## src/rtl/decode_stage_pkg.sv

```systemverilog
// Shared types for the RV32I decode stage: data/index widths, opcodes, ALU operations, funct codes.
// Imported by the decode top, its register file and its handshake interface.
package decode_stage_pkg;

    typedef logic [31:0] t_data;
    typedef logic [4:0]  t_reg_index;
    typedef logic [31:0] t_instruction;

    typedef enum logic [6:0] {
        OPCODE_OP     = 7'b0110011,
        OPCODE_OP_IMM = 7'b0010011,
        OPCODE_LUI    = 7'b0110111,
        OPCODE_AUIPC  = 7'b0010111
    } t_opcode;

    typedef enum logic [3:0] {
        ALU_OP_ADD,
        ALU_OP_SUB,
        ALU_OP_SHIFT_LEFT,
        ALU_OP_XOR,
        ALU_OP_SHIFT_RIGHT_LOGIC,
        ALU_OP_SHIFT_RIGHT_ARITH,
        ALU_OP_OR,
        ALU_OP_AND
    } t_alu_operation;

    localparam logic [2:0] FUNCT3_ADD_SUB = 3'b000;
    localparam logic [2:0] FUNCT3_SLL     = 3'b001;
    localparam logic [2:0] FUNCT3_SLT     = 3'b010;
    localparam logic [2:0] FUNCT3_SLTU    = 3'b011;
    localparam logic [2:0] FUNCT3_XOR     = 3'b100;
    localparam logic [2:0] FUNCT3_SRL_SRA = 3'b101;
    localparam logic [2:0] FUNCT3_OR      = 3'b110;
    localparam logic [2:0] FUNCT3_AND     = 3'b111;

    localparam logic [6:0] FUNCT7_BASE = 7'b0000000;
    localparam logic [6:0] FUNCT7_ALT  = 7'b0100000;

    // The ALU shifts by its whole operand, so the amount must be cut to 5 bits here.
    function automatic t_data shift_amount(input t_data value);
        return {27'b0, value[4:0]};
    endfunction

endpackage

```

## src/rtl/decode_stage_if.sv

```systemverilog
// Handshake and data bundle between fetch, writeback and the decode stage.
// master drives instructions/writebacks and consumes the slot; slave is the decode stage.
interface decode_stage_if;
    import decode_stage_pkg::*;

    logic           i_valid;
    logic           o_ready;
    t_instruction   i_instruction;
    t_data          i_pc;
    logic           i_flush;
    logic           i_wb_enable;
    t_reg_index     i_wb_rd;
    t_data          i_wb_data;
    logic           o_valid;
    logic           i_ready;
    t_alu_operation o_operation;
    t_data          o_operand1;
    t_data          o_operand2;
    t_reg_index     o_rd;
    logic           o_rd_write;
    logic           o_illegal;

    modport master (
        output i_valid, i_instruction, i_pc, i_flush, i_wb_enable, i_wb_rd, i_wb_data, i_ready,
        input  o_ready, o_valid, o_operation, o_operand1, o_operand2, o_rd, o_rd_write, o_illegal
    );

    modport slave (
        input  i_valid, i_instruction, i_pc, i_flush, i_wb_enable, i_wb_rd, i_wb_data, i_ready,
        output o_ready, o_valid, o_operation, o_operand1, o_operand2, o_rd, o_rd_write, o_illegal
    );
endinterface

```

## src/rtl/decode_stage_register_file.sv

```systemverilog
// 32x32 register file: two combinational reads, one synchronous write, x0 hardwired to zero.
// DECODE_STAGE_BYPASS_EN forwards a same-cycle write into the read ports.
module register_file
    import decode_stage_pkg::*;
(
    input  logic       i_clk,
    input  logic       i_rst_n,
    input  t_reg_index rs1,
    input  t_reg_index rs2,
    output t_data      rs1_data,
    output t_data      rs2_data,
    input  logic       wb_enable,
    input  t_reg_index wb_rd,
    input  t_data      wb_data
);

    t_data regs [32];

    always_ff @(posedge i_clk) begin
        if (!i_rst_n) begin
            for (int i = 0; i < 32; i++) begin
                regs[i] <= '0;
            end
        end else if (wb_enable && wb_rd != '0) begin
            regs[wb_rd] <= wb_data;
        end
    end

`ifdef DECODE_STAGE_BYPASS_EN
    always_comb begin
        rs1_data = (rs1 == '0) ? '0 : regs[rs1];
        rs2_data = (rs2 == '0) ? '0 : regs[rs2];
        if (wb_enable && wb_rd != '0 && wb_rd == rs1) rs1_data = wb_data;
        if (wb_enable && wb_rd != '0 && wb_rd == rs2) rs2_data = wb_data;
    end
`else
    assign rs1_data = (rs1 == '0) ? '0 : regs[rs1];
    assign rs2_data = (rs2 == '0) ? '0 : regs[rs2];
`endif

endmodule

```

## src/rtl/decode_stage.sv

```systemverilog
// RV32I ALU-class decode into a registered slot; optional DECODE_STAGE_BYPASS_EN write forwarding.
// Latency 1 cycle accept->o_valid; o_ready = !o_valid || i_ready, slot holds while stalled.
// Flush drops the slot and any same-cycle input; unsupported encodings yield a valid illegal slot.
module decode_stage
    import decode_stage_pkg::*;
(
    input  logic          i_clk,
    input  logic          i_rst_n,
    decode_stage_if.slave bus
);

    t_instruction   instr;
    logic [6:0]     opcode;
    logic [2:0]     funct3;
    logic [6:0]     funct7;
    t_reg_index     rs1, rs2, rd;
    t_data          rs1_data, rs2_data;
    t_data          imm_i, imm_u;
    t_alu_operation dec_op;
    t_data          dec_src1, dec_src2;
    logic           dec_illegal, is_shift, alt, accept;

    assign instr  = bus.i_instruction;
    assign opcode = instr[6:0];
    assign rd     = instr[11:7];
    assign funct3 = instr[14:12];
    assign rs1    = instr[19:15];
    assign rs2    = instr[24:20];
    assign funct7 = instr[31:25];
    assign imm_i  = {{20{instr[31]}}, instr[31:20]};
    assign imm_u  = {instr[31:12], 12'b0};

    register_file u_register_file (
        .i_clk     (i_clk),
        .i_rst_n   (i_rst_n),
        .rs1       (rs1),
        .rs2       (rs2),
        .rs1_data  (rs1_data),
        .rs2_data  (rs2_data),
        .wb_enable (bus.i_wb_enable),
        .wb_rd     (bus.i_wb_rd),
        .wb_data   (bus.i_wb_data)
    );

    function automatic t_alu_operation alu_op(input logic [2:0] f3, input logic use_alt);
        case (f3)
            FUNCT3_ADD_SUB: return use_alt ? ALU_OP_SUB : ALU_OP_ADD;
            FUNCT3_SLL:     return ALU_OP_SHIFT_LEFT;
            FUNCT3_XOR:     return ALU_OP_XOR;
            FUNCT3_SRL_SRA: return use_alt ? ALU_OP_SHIFT_RIGHT_ARITH : ALU_OP_SHIFT_RIGHT_LOGIC;
            FUNCT3_OR:      return ALU_OP_OR;
            FUNCT3_AND:     return ALU_OP_AND;
            default:        return ALU_OP_ADD;
        endcase
    endfunction

    assign is_shift = (funct3 == FUNCT3_SLL) || (funct3 == FUNCT3_SRL_SRA);
    assign alt      = (funct7 == FUNCT7_ALT);

    always_comb begin
        dec_op      = ALU_OP_ADD;
        dec_src1    = '0;
        dec_src2    = '0;
        dec_illegal = 1'b0;
        case (opcode)
            OPCODE_OP: begin
                dec_op   = alu_op(funct3, alt);
                dec_src1 = rs1_data;
                dec_src2 = is_shift ? shift_amount(rs2_data) : rs2_data;
                if (funct3 == FUNCT3_SLT || funct3 == FUNCT3_SLTU) dec_illegal = 1'b1;
                if (!(funct7 == FUNCT7_BASE ||
                      (alt && (funct3 == FUNCT3_ADD_SUB || funct3 == FUNCT3_SRL_SRA))))
                    dec_illegal = 1'b1;
            end
            OPCODE_OP_IMM: begin
                // funct7 only exists as a field for the immediate shifts.
                dec_op   = alu_op(funct3, alt && funct3 == FUNCT3_SRL_SRA);
                dec_src1 = rs1_data;
                dec_src2 = is_shift ? shift_amount(imm_i) : imm_i;
                if (funct3 == FUNCT3_SLT || funct3 == FUNCT3_SLTU) dec_illegal = 1'b1;
                if (is_shift && !(funct7 == FUNCT7_BASE || (alt && funct3 == FUNCT3_SRL_SRA)))
                    dec_illegal = 1'b1;
            end
            OPCODE_LUI: begin
                dec_src2 = imm_u;
            end
            OPCODE_AUIPC: begin
                dec_src1 = bus.i_pc;
                dec_src2 = imm_u;
            end
            default: dec_illegal = 1'b1;
        endcase
        if (dec_illegal) begin
            dec_op   = ALU_OP_ADD;
            dec_src1 = '0;
            dec_src2 = '0;
        end
    end

    assign bus.o_ready = !bus.o_valid || bus.i_ready;
    assign accept      = bus.i_valid && bus.o_ready && !bus.i_flush;

    always_ff @(posedge i_clk) begin
        if (!i_rst_n) begin
            bus.o_valid     <= 1'b0;
            bus.o_operation <= ALU_OP_ADD;
            bus.o_operand1  <= '0;
            bus.o_operand2  <= '0;
            bus.o_rd        <= '0;
            bus.o_rd_write  <= 1'b0;
            bus.o_illegal   <= 1'b0;
        end else if (bus.i_flush) begin
            bus.o_valid <= 1'b0;
        end else if (accept) begin
            bus.o_valid     <= 1'b1;
            bus.o_operation <= dec_op;
            bus.o_operand1  <= dec_src1;
            bus.o_operand2  <= dec_src2;
            bus.o_rd        <= rd;
            bus.o_rd_write  <= !dec_illegal && rd != '0;
            bus.o_illegal   <= dec_illegal;
        end else if (bus.o_valid && bus.i_ready) begin
            bus.o_valid <= 1'b0;
        end
    end

endmodule

```

## src/flat_wrapper.sv

```systemverilog
// flat-port wrapper written by rule: the top's interface ports become plain ports
module decode_stage_flat import decode_stage_pkg::*;
  (i_clk, i_rst_n, bus_i_valid, bus_i_instruction, bus_i_pc, bus_i_flush, bus_i_wb_enable, bus_i_wb_rd, bus_i_wb_data, bus_i_ready, bus_o_ready, bus_o_valid, bus_o_operation, bus_o_operand1, bus_o_operand2, bus_o_rd, bus_o_rd_write, bus_o_illegal);
  decode_stage_if bus_i ();
  input  logic i_clk;
  input  logic i_rst_n;
  input wire logic [$bits(bus_i.i_valid)-1:0] bus_i_valid;
  input wire logic [$bits(bus_i.i_instruction)-1:0] bus_i_instruction;
  input wire logic [$bits(bus_i.i_pc)-1:0] bus_i_pc;
  input wire logic [$bits(bus_i.i_flush)-1:0] bus_i_flush;
  input wire logic [$bits(bus_i.i_wb_enable)-1:0] bus_i_wb_enable;
  input wire logic [$bits(bus_i.i_wb_rd)-1:0] bus_i_wb_rd;
  input wire logic [$bits(bus_i.i_wb_data)-1:0] bus_i_wb_data;
  input wire logic [$bits(bus_i.i_ready)-1:0] bus_i_ready;
  output wire logic [$bits(bus_i.o_ready)-1:0] bus_o_ready;
  output wire logic [$bits(bus_i.o_valid)-1:0] bus_o_valid;
  output wire logic [$bits(bus_i.o_operation)-1:0] bus_o_operation;
  output wire logic [$bits(bus_i.o_operand1)-1:0] bus_o_operand1;
  output wire logic [$bits(bus_i.o_operand2)-1:0] bus_o_operand2;
  output wire logic [$bits(bus_i.o_rd)-1:0] bus_o_rd;
  output wire logic [$bits(bus_i.o_rd_write)-1:0] bus_o_rd_write;
  output wire logic [$bits(bus_i.o_illegal)-1:0] bus_o_illegal;
  assign bus_i.i_valid = bus_i_valid;
  assign bus_i.i_instruction = bus_i_instruction;
  assign bus_i.i_pc = bus_i_pc;
  assign bus_i.i_flush = bus_i_flush;
  assign bus_i.i_wb_enable = bus_i_wb_enable;
  assign bus_i.i_wb_rd = bus_i_wb_rd;
  assign bus_i.i_wb_data = bus_i_wb_data;
  assign bus_i.i_ready = bus_i_ready;
  assign bus_o_ready = bus_i.o_ready;
  assign bus_o_valid = bus_i.o_valid;
  assign bus_o_operation = bus_i.o_operation;
  assign bus_o_operand1 = bus_i.o_operand1;
  assign bus_o_operand2 = bus_i.o_operand2;
  assign bus_o_rd = bus_i.o_rd;
  assign bus_o_rd_write = bus_i.o_rd_write;
  assign bus_o_illegal = bus_i.o_illegal;
  decode_stage u_core (.i_clk(i_clk), .i_rst_n(i_rst_n), .bus(bus_i));
endmodule
```

## config.mk

```make
export PLATFORM = asap7
export DESIGN_NAME = decode_stage_flat
export DESIGN_NICKNAME = d
export VERILOG_FILES = /design/src/rtl/decode_stage_pkg.sv /design/src/rtl/decode_stage_if.sv /design/src/rtl/decode_stage_register_file.sv /design/src/rtl/decode_stage.sv /design/src/flat_wrapper.sv
export SDC_FILE = /design/constraint.sdc
export NUM_CORES = 2
export LEC_CHECK = 0
export ABC_CLOCK_PERIOD_IN_PS = 633
export BUFFER_PORTS_ARGS = -buffer_cell BUFx2_ASAP7_75t_R
export CAP_MARGIN = 20
export CORE_MARGIN = 0.75
export CORE_UTILIZATION = 40
export CORNER = WC
export DETAILED_ROUTE_END_ITERATION = 6
export PLACE_DENSITY_LB_ADDON = 0.2
export SETUP_SLACK_MARGIN = 20.0
export SYNTH_ARGS = -nofsm -noshare
export SYNTH_HDL_FRONTEND = slang
export SYNTH_SLANG_ARGS = --single-unit
```

## constraint.sdc

```tcl
# times in ps, capacitances in fF
create_clock -name i_clk -period 633 [get_ports i_clk]
set_input_delay 94.95 -clock i_clk [delete_from_list [all_inputs] [get_ports i_clk]]
set_output_delay 94.95 -clock i_clk [all_outputs]
set_load 1 [all_outputs]
```

==> results.md <==
* Clock tree sinks at 1,067
* Clock Tree Buf Depth at 3
* Die Ht at 48.8 um
* Clock Skews at 13.3 ps
* Count of different cell masters after synthesis at 35
* Post-Synthesis Cell Area at 896 sq um
* Critical-path cell list: OA211x2 -> OA211x2 -> OA31x2 -> AND3x4 -> BUFx3 -> AND3x1 -> OA21x2
* Nature of the critical path endpoint: flop
* Accumulated negative setup slack at 0 ps
* Smallest hold slack at 27.5 ps
* Max transition margin at 15.7%
* Final GP Congestion at 0.623
* GRT overflow at 0
* Wire length of the first global-routing pass at 46,600 um
* Launch instance of the worst register-to-register path: u_core.bus.o_valid
* Number of setup violations in the final report at 0
* Run status: finished, final reports clean
* Clock root buffer: BUFx16f_ASAP7_75t_R
* Antenna diodes at 0
* Clock network latency to the later pin of the worst-skew pair at 136 ps
* Reg2reg setup slack at 98 ps
* Post-route antenna net violation count at 0
* Post-CTS clock slew at the launch and capture registers of the worst setup and hold paths at 21 ps
* Worst min-delay path endpoint: u_core.bus.o_valid
* Placed cell count at 8,144
* Top Ports at 184
* Maximum number of pins on one net before global-route repair at 95
* Pwr/cell area at 3830 nW/um^2
* Crit path arrival time at 640 ps
* Slew at the pin with the worst max-slew slack at 270 ps
* Synthesized netlist net count at 8,044
* Number of design-rule violations left by the first detailed-router iteration at 2,549
* Instance count along the most critical hold path at 3
* Max Clock Freq at 1870 MHz
* Launch point of the worst hold path: bus_i_flush
* Max-Cap Viols at 0
* Peak fanout along the critical path at 17
* RSZ-0062 raised after global routing: no
* Die outline width at 48.8 um
* Standby leakage power at 12,800 nW
* All-layer global routing usage at 16.9%
* Final cell area excluding filler cells at 938 sq um
* Critical path startpoint category: flop
* Proportion of layout cells with a drive suffix above 1 at 25.2%
* Library cell contributing the largest single delay on the critical path: DFFHQNx1_ASAP7_75t_R
* Gate Count Post-Synth at 7,937
* Number of buffers and inverters on the critical path at 1
* Total CTS buffers at 66
* Peak ir drop on the vdd network at 0.00293 V
* Worst Path Required at 737 ps
* Post-DP HPWL at 22,800 um
* DRC violation count after routing at 0
* Dominant cell type by count on the critical path: OA211x2_ASAP7_75t_R
* TritonRoute pass-1 iters at 5
* Cells on worst reg2reg path at 7
* Final count of pins violating max slew at 0
* CTS tree: built
* Hold violation total from the final report at 0
* Die Outline Area at 2380 sq um
* Time the final worst path needs with I/O delays and setup at 535 ps
* Cell Area, Placed at 902 sq um
* Mean cell area of the mapped netlist at 0.113 sq um
* Critical path type: reg -> reg
* Critical path's largest stage delay at 88 ps
* Number of global-route vias before repair at 62,700
* Fraction of the core area covered by cells at the end of the flow at 42.0%
* Layout Nets at 7,882
* Final period utilization at 84.5%
* Post-route non-filler standard cell count at 8,262
* Synthesis-stage register bit count at 1,067
* Via density per instance at 9.56
* H-tree depth reported by CTS at 3
* Post-CTS setup repair buffer count at 0
* Worst R2R End: u_core.bus.o_operand2[30]
* Post-synthesis sequential area ratio at 34.7%
* Count of standard-cell rows at 175
* Core Footprint at 2240 sq um
* Number of I/O port buffers at 182
* Routed wire length per instance at 4.27 um
* Syn-to-layout area delta at 4.69%
* Final WL at 35,300 um
* Routed via count at 79,000
* Starting density of the core at 40.1%
* Number of warnings issued by yosys at 1
* Classification of the worst-slack hold path: in -> reg
* Gate family responsible for the most delay along the worst path: compound AO/OA/AOI/OAI gates
power breakdown:
part           total (W)  internal, W  switching, W
Sequential       0.00160      0.00159    0.00000754
Combinational   0.000425     0.000159      0.000257
Clock            0.00157     0.000955      0.000611
Total            0.00359      0.00271      0.000876
synthesized netlist by cell type:
cell type / instances / area share (%)
XNOR2x2_ASAP7_75t_R: 1 / 0.018
BUFx3_ASAP7_75t_R: 61 / 0.60
OR3x1_ASAP7_75t_R: 32 / 0.31
INVx1_ASAP7_75t_R: 1096 / 5.4
BUFx2_ASAP7_75t_R: 741 / 6.0
BUFx12f_ASAP7_75t_R: 1 / 0.029
AO31x2_ASAP7_75t_R: 1 / 0.026
OR4x1_ASAP7_75t_R: 72 / 0.82
OA21x2_ASAP7_75t_R: 348 / 4.0
AOI211x1_ASAP7_75t_R: 4 / 0.078
OA31x2_ASAP7_75t_R: 2 / 0.049
AO221x1_ASAP7_75t_R: 78 / 1.3
NAND2x1_ASAP7_75t_R: 725 / 7.1
OR2x2_ASAP7_75t_R: 14 / 0.14
OA211x2_ASAP7_75t_R: 713 / 9.3
NAND2x2_ASAP7_75t_R: 1 / 0.016
NOR3x1_ASAP7_75t_R: 1 / 0.018
AO21x1_ASAP7_75t_R: 1411 / 14
AND2x2_ASAP7_75t_R: 163 / 1.6
AND4x1_ASAP7_75t_R: 3 / 0.034
AOI221x1_ASAP7_75t_R: 30 / 0.68
AO32x1_ASAP7_75t_R: 80 / 1.0
OAI22x1_ASAP7_75t_R: 6 / 0.098
INVx3_ASAP7_75t_R: 1 / 0.0081
NOR2x1_ASAP7_75t_R: 157 / 1.5
AND3x4_ASAP7_75t_R: 2 / 0.046
AO22x1_ASAP7_75t_R: 24 / 0.35
OR5x1_ASAP7_75t_R: 19 / 0.25
BUFx4f_ASAP7_75t_R: 6 / 0.078
BUFx6f_ASAP7_75t_R: 14 / 0.23
AND5x1_ASAP7_75t_R: 2 / 0.026
AO222x2_ASAP7_75t_R: 10 / 0.20
TIELOx1_ASAP7_75t_R: 1 / 0.0049
AND3x1_ASAP7_75t_R: 1050 / 10
DFFHQNx1_ASAP7_75t_R: 1067 / 35
worst reg2reg max path: cells and delay by family (launching register included):
| kind | cells | stage delay (ps) |
|---|---|---|
| compound gates | 4 | 194 |
| buf+inv | 1 | 82 |
| flops | 1 | 88 |
| simple gates | 2 | 145 |
worst max-delay path by stage:
stage / from / endpoint / slack [ps] / cells past startpoint
detailed placement: bus_i_instruction[25] / u_core.bus.o_operand2[25] / 17 / 9
global route: u_core.bus.o_valid / u_core.bus.o_operand2[8] / 90 / 7
CTS: u_core.bus.o_valid / u_core.bus.o_operand2[8] / 107 / 7
floorplan: bus_i_instruction[25] / u_core.bus.o_operand2[28] / 139 / 8
global placement: bus_i_instruction[25] / u_core.bus.o_operand2[25] / 16 / 9
finish: u_core.bus.o_valid / u_core.bus.o_operand2[30] / 98 / 7
through the flow:
step / setup slack [ps] / power, W
after floorplan: 139 / 0.00198
after global placement: 16.1 / 0.00207
after detailed placement: 17.1 / 0.00207
after CTS: 107 / 0.00358
after global routing: 90.1 / 0.00364
final: 97.9 / 0.00359
metal layers:
metal,GRT usage [%],routed length [um],vias up
M6,0.189,75,7
M7,0.0485,13,-
M4,8.34,6370,819
M5,3.73,1210,45
M3,33.1,16200,7779
M2,37.5,11500,43600
M1,-,-,26800
cells by family after synthesis:
| group | share of synthesized area [%] |
|---|---|
| flops | 34.7 |
| buf+inv | 12.3 |
| xor+xnor | 0.0179 |
| simple gates | 22.1 |
| other cells | 0.00488 |
| compound gates | 30.8 |
layout make-up:
class | instances | area, sq um
inverters | 1097 | 48.2
tie cells | 1 | 0.0437
flip-flops and latches | 1067 | 311
clock inverters | 15 | 1.62
well taps | 438 | 12.8
fillers | 11200 | 1300
multi-input cells | 4949 | 474
repair buffers | 593 | 55.5
clock buffers | 102 | 34.3
flip-flops by register name, summed over array words and instances (netlist names):
register,cells
u_core.u_register_file.regs,992
u_core.bus.o_operand1,32
u_core.bus.o_operand2,32
u_core.bus.o_rd,5
u_core.bus.o_operation,3
u_core.bus.o_illegal,1
u_core.bus.o_rd_write,1
u_core.bus.o_valid,1
cells in the final DEF, fill, tap and decap left out, types with 9 or more instances in the layout:
| master | synthesis | final |
|---|---|---|
| AO21x1_ASAP7_75t_R | 1411 | 1411 |
| INVx1_ASAP7_75t_R | 1096 | 1092 |
| DFFHQNx1_ASAP7_75t_R | 1067 | 1067 |
| AND3x1_ASAP7_75t_R | 1050 | 1050 |
| NAND2x1_ASAP7_75t_R | 725 | 725 |
| OA211x2_ASAP7_75t_R | 713 | 713 |
| BUFx2_ASAP7_75t_R | 741 | 351 |
| OA21x2_ASAP7_75t_R | 348 | 348 |
| AND2x2_ASAP7_75t_R | 163 | 163 |
| NOR2x1_ASAP7_75t_R | 157 | 157 |
| BUFx6f_ASAP7_75t_R | 14 | 117 |
| BUFx3_ASAP7_75t_R | 61 | 85 |
| AO32x1_ASAP7_75t_R | 80 | 80 |
| AO221x1_ASAP7_75t_R | 78 | 78 |
| OR4x1_ASAP7_75t_R | 72 | 72 |
| BUFx24_ASAP7_75t_R | 0 | 63 |
| BUFx5_ASAP7_75t_R | 0 | 45 |
| OR3x1_ASAP7_75t_R | 32 | 32 |
| AOI221x1_ASAP7_75t_R | 30 | 30 |
| AO22x1_ASAP7_75t_R | 24 | 24 |
| OR5x1_ASAP7_75t_R | 19 | 19 |
| OR2x2_ASAP7_75t_R | 14 | 14 |
| BUFx4f_ASAP7_75t_R | 6 | 11 |
| AO222x2_ASAP7_75t_R | 10 | 10 |
| BUFx16f_ASAP7_75t_R | 0 | 9 |
| BUFx10_ASAP7_75t_R | 0 | 9 |
timing repair:
action / CTS / global route
resized for setup: 0 / 0
hold endpoints to repair: 1 / 0
hold buffers: 1 / 0
Power figures use the tool's default switching activity.
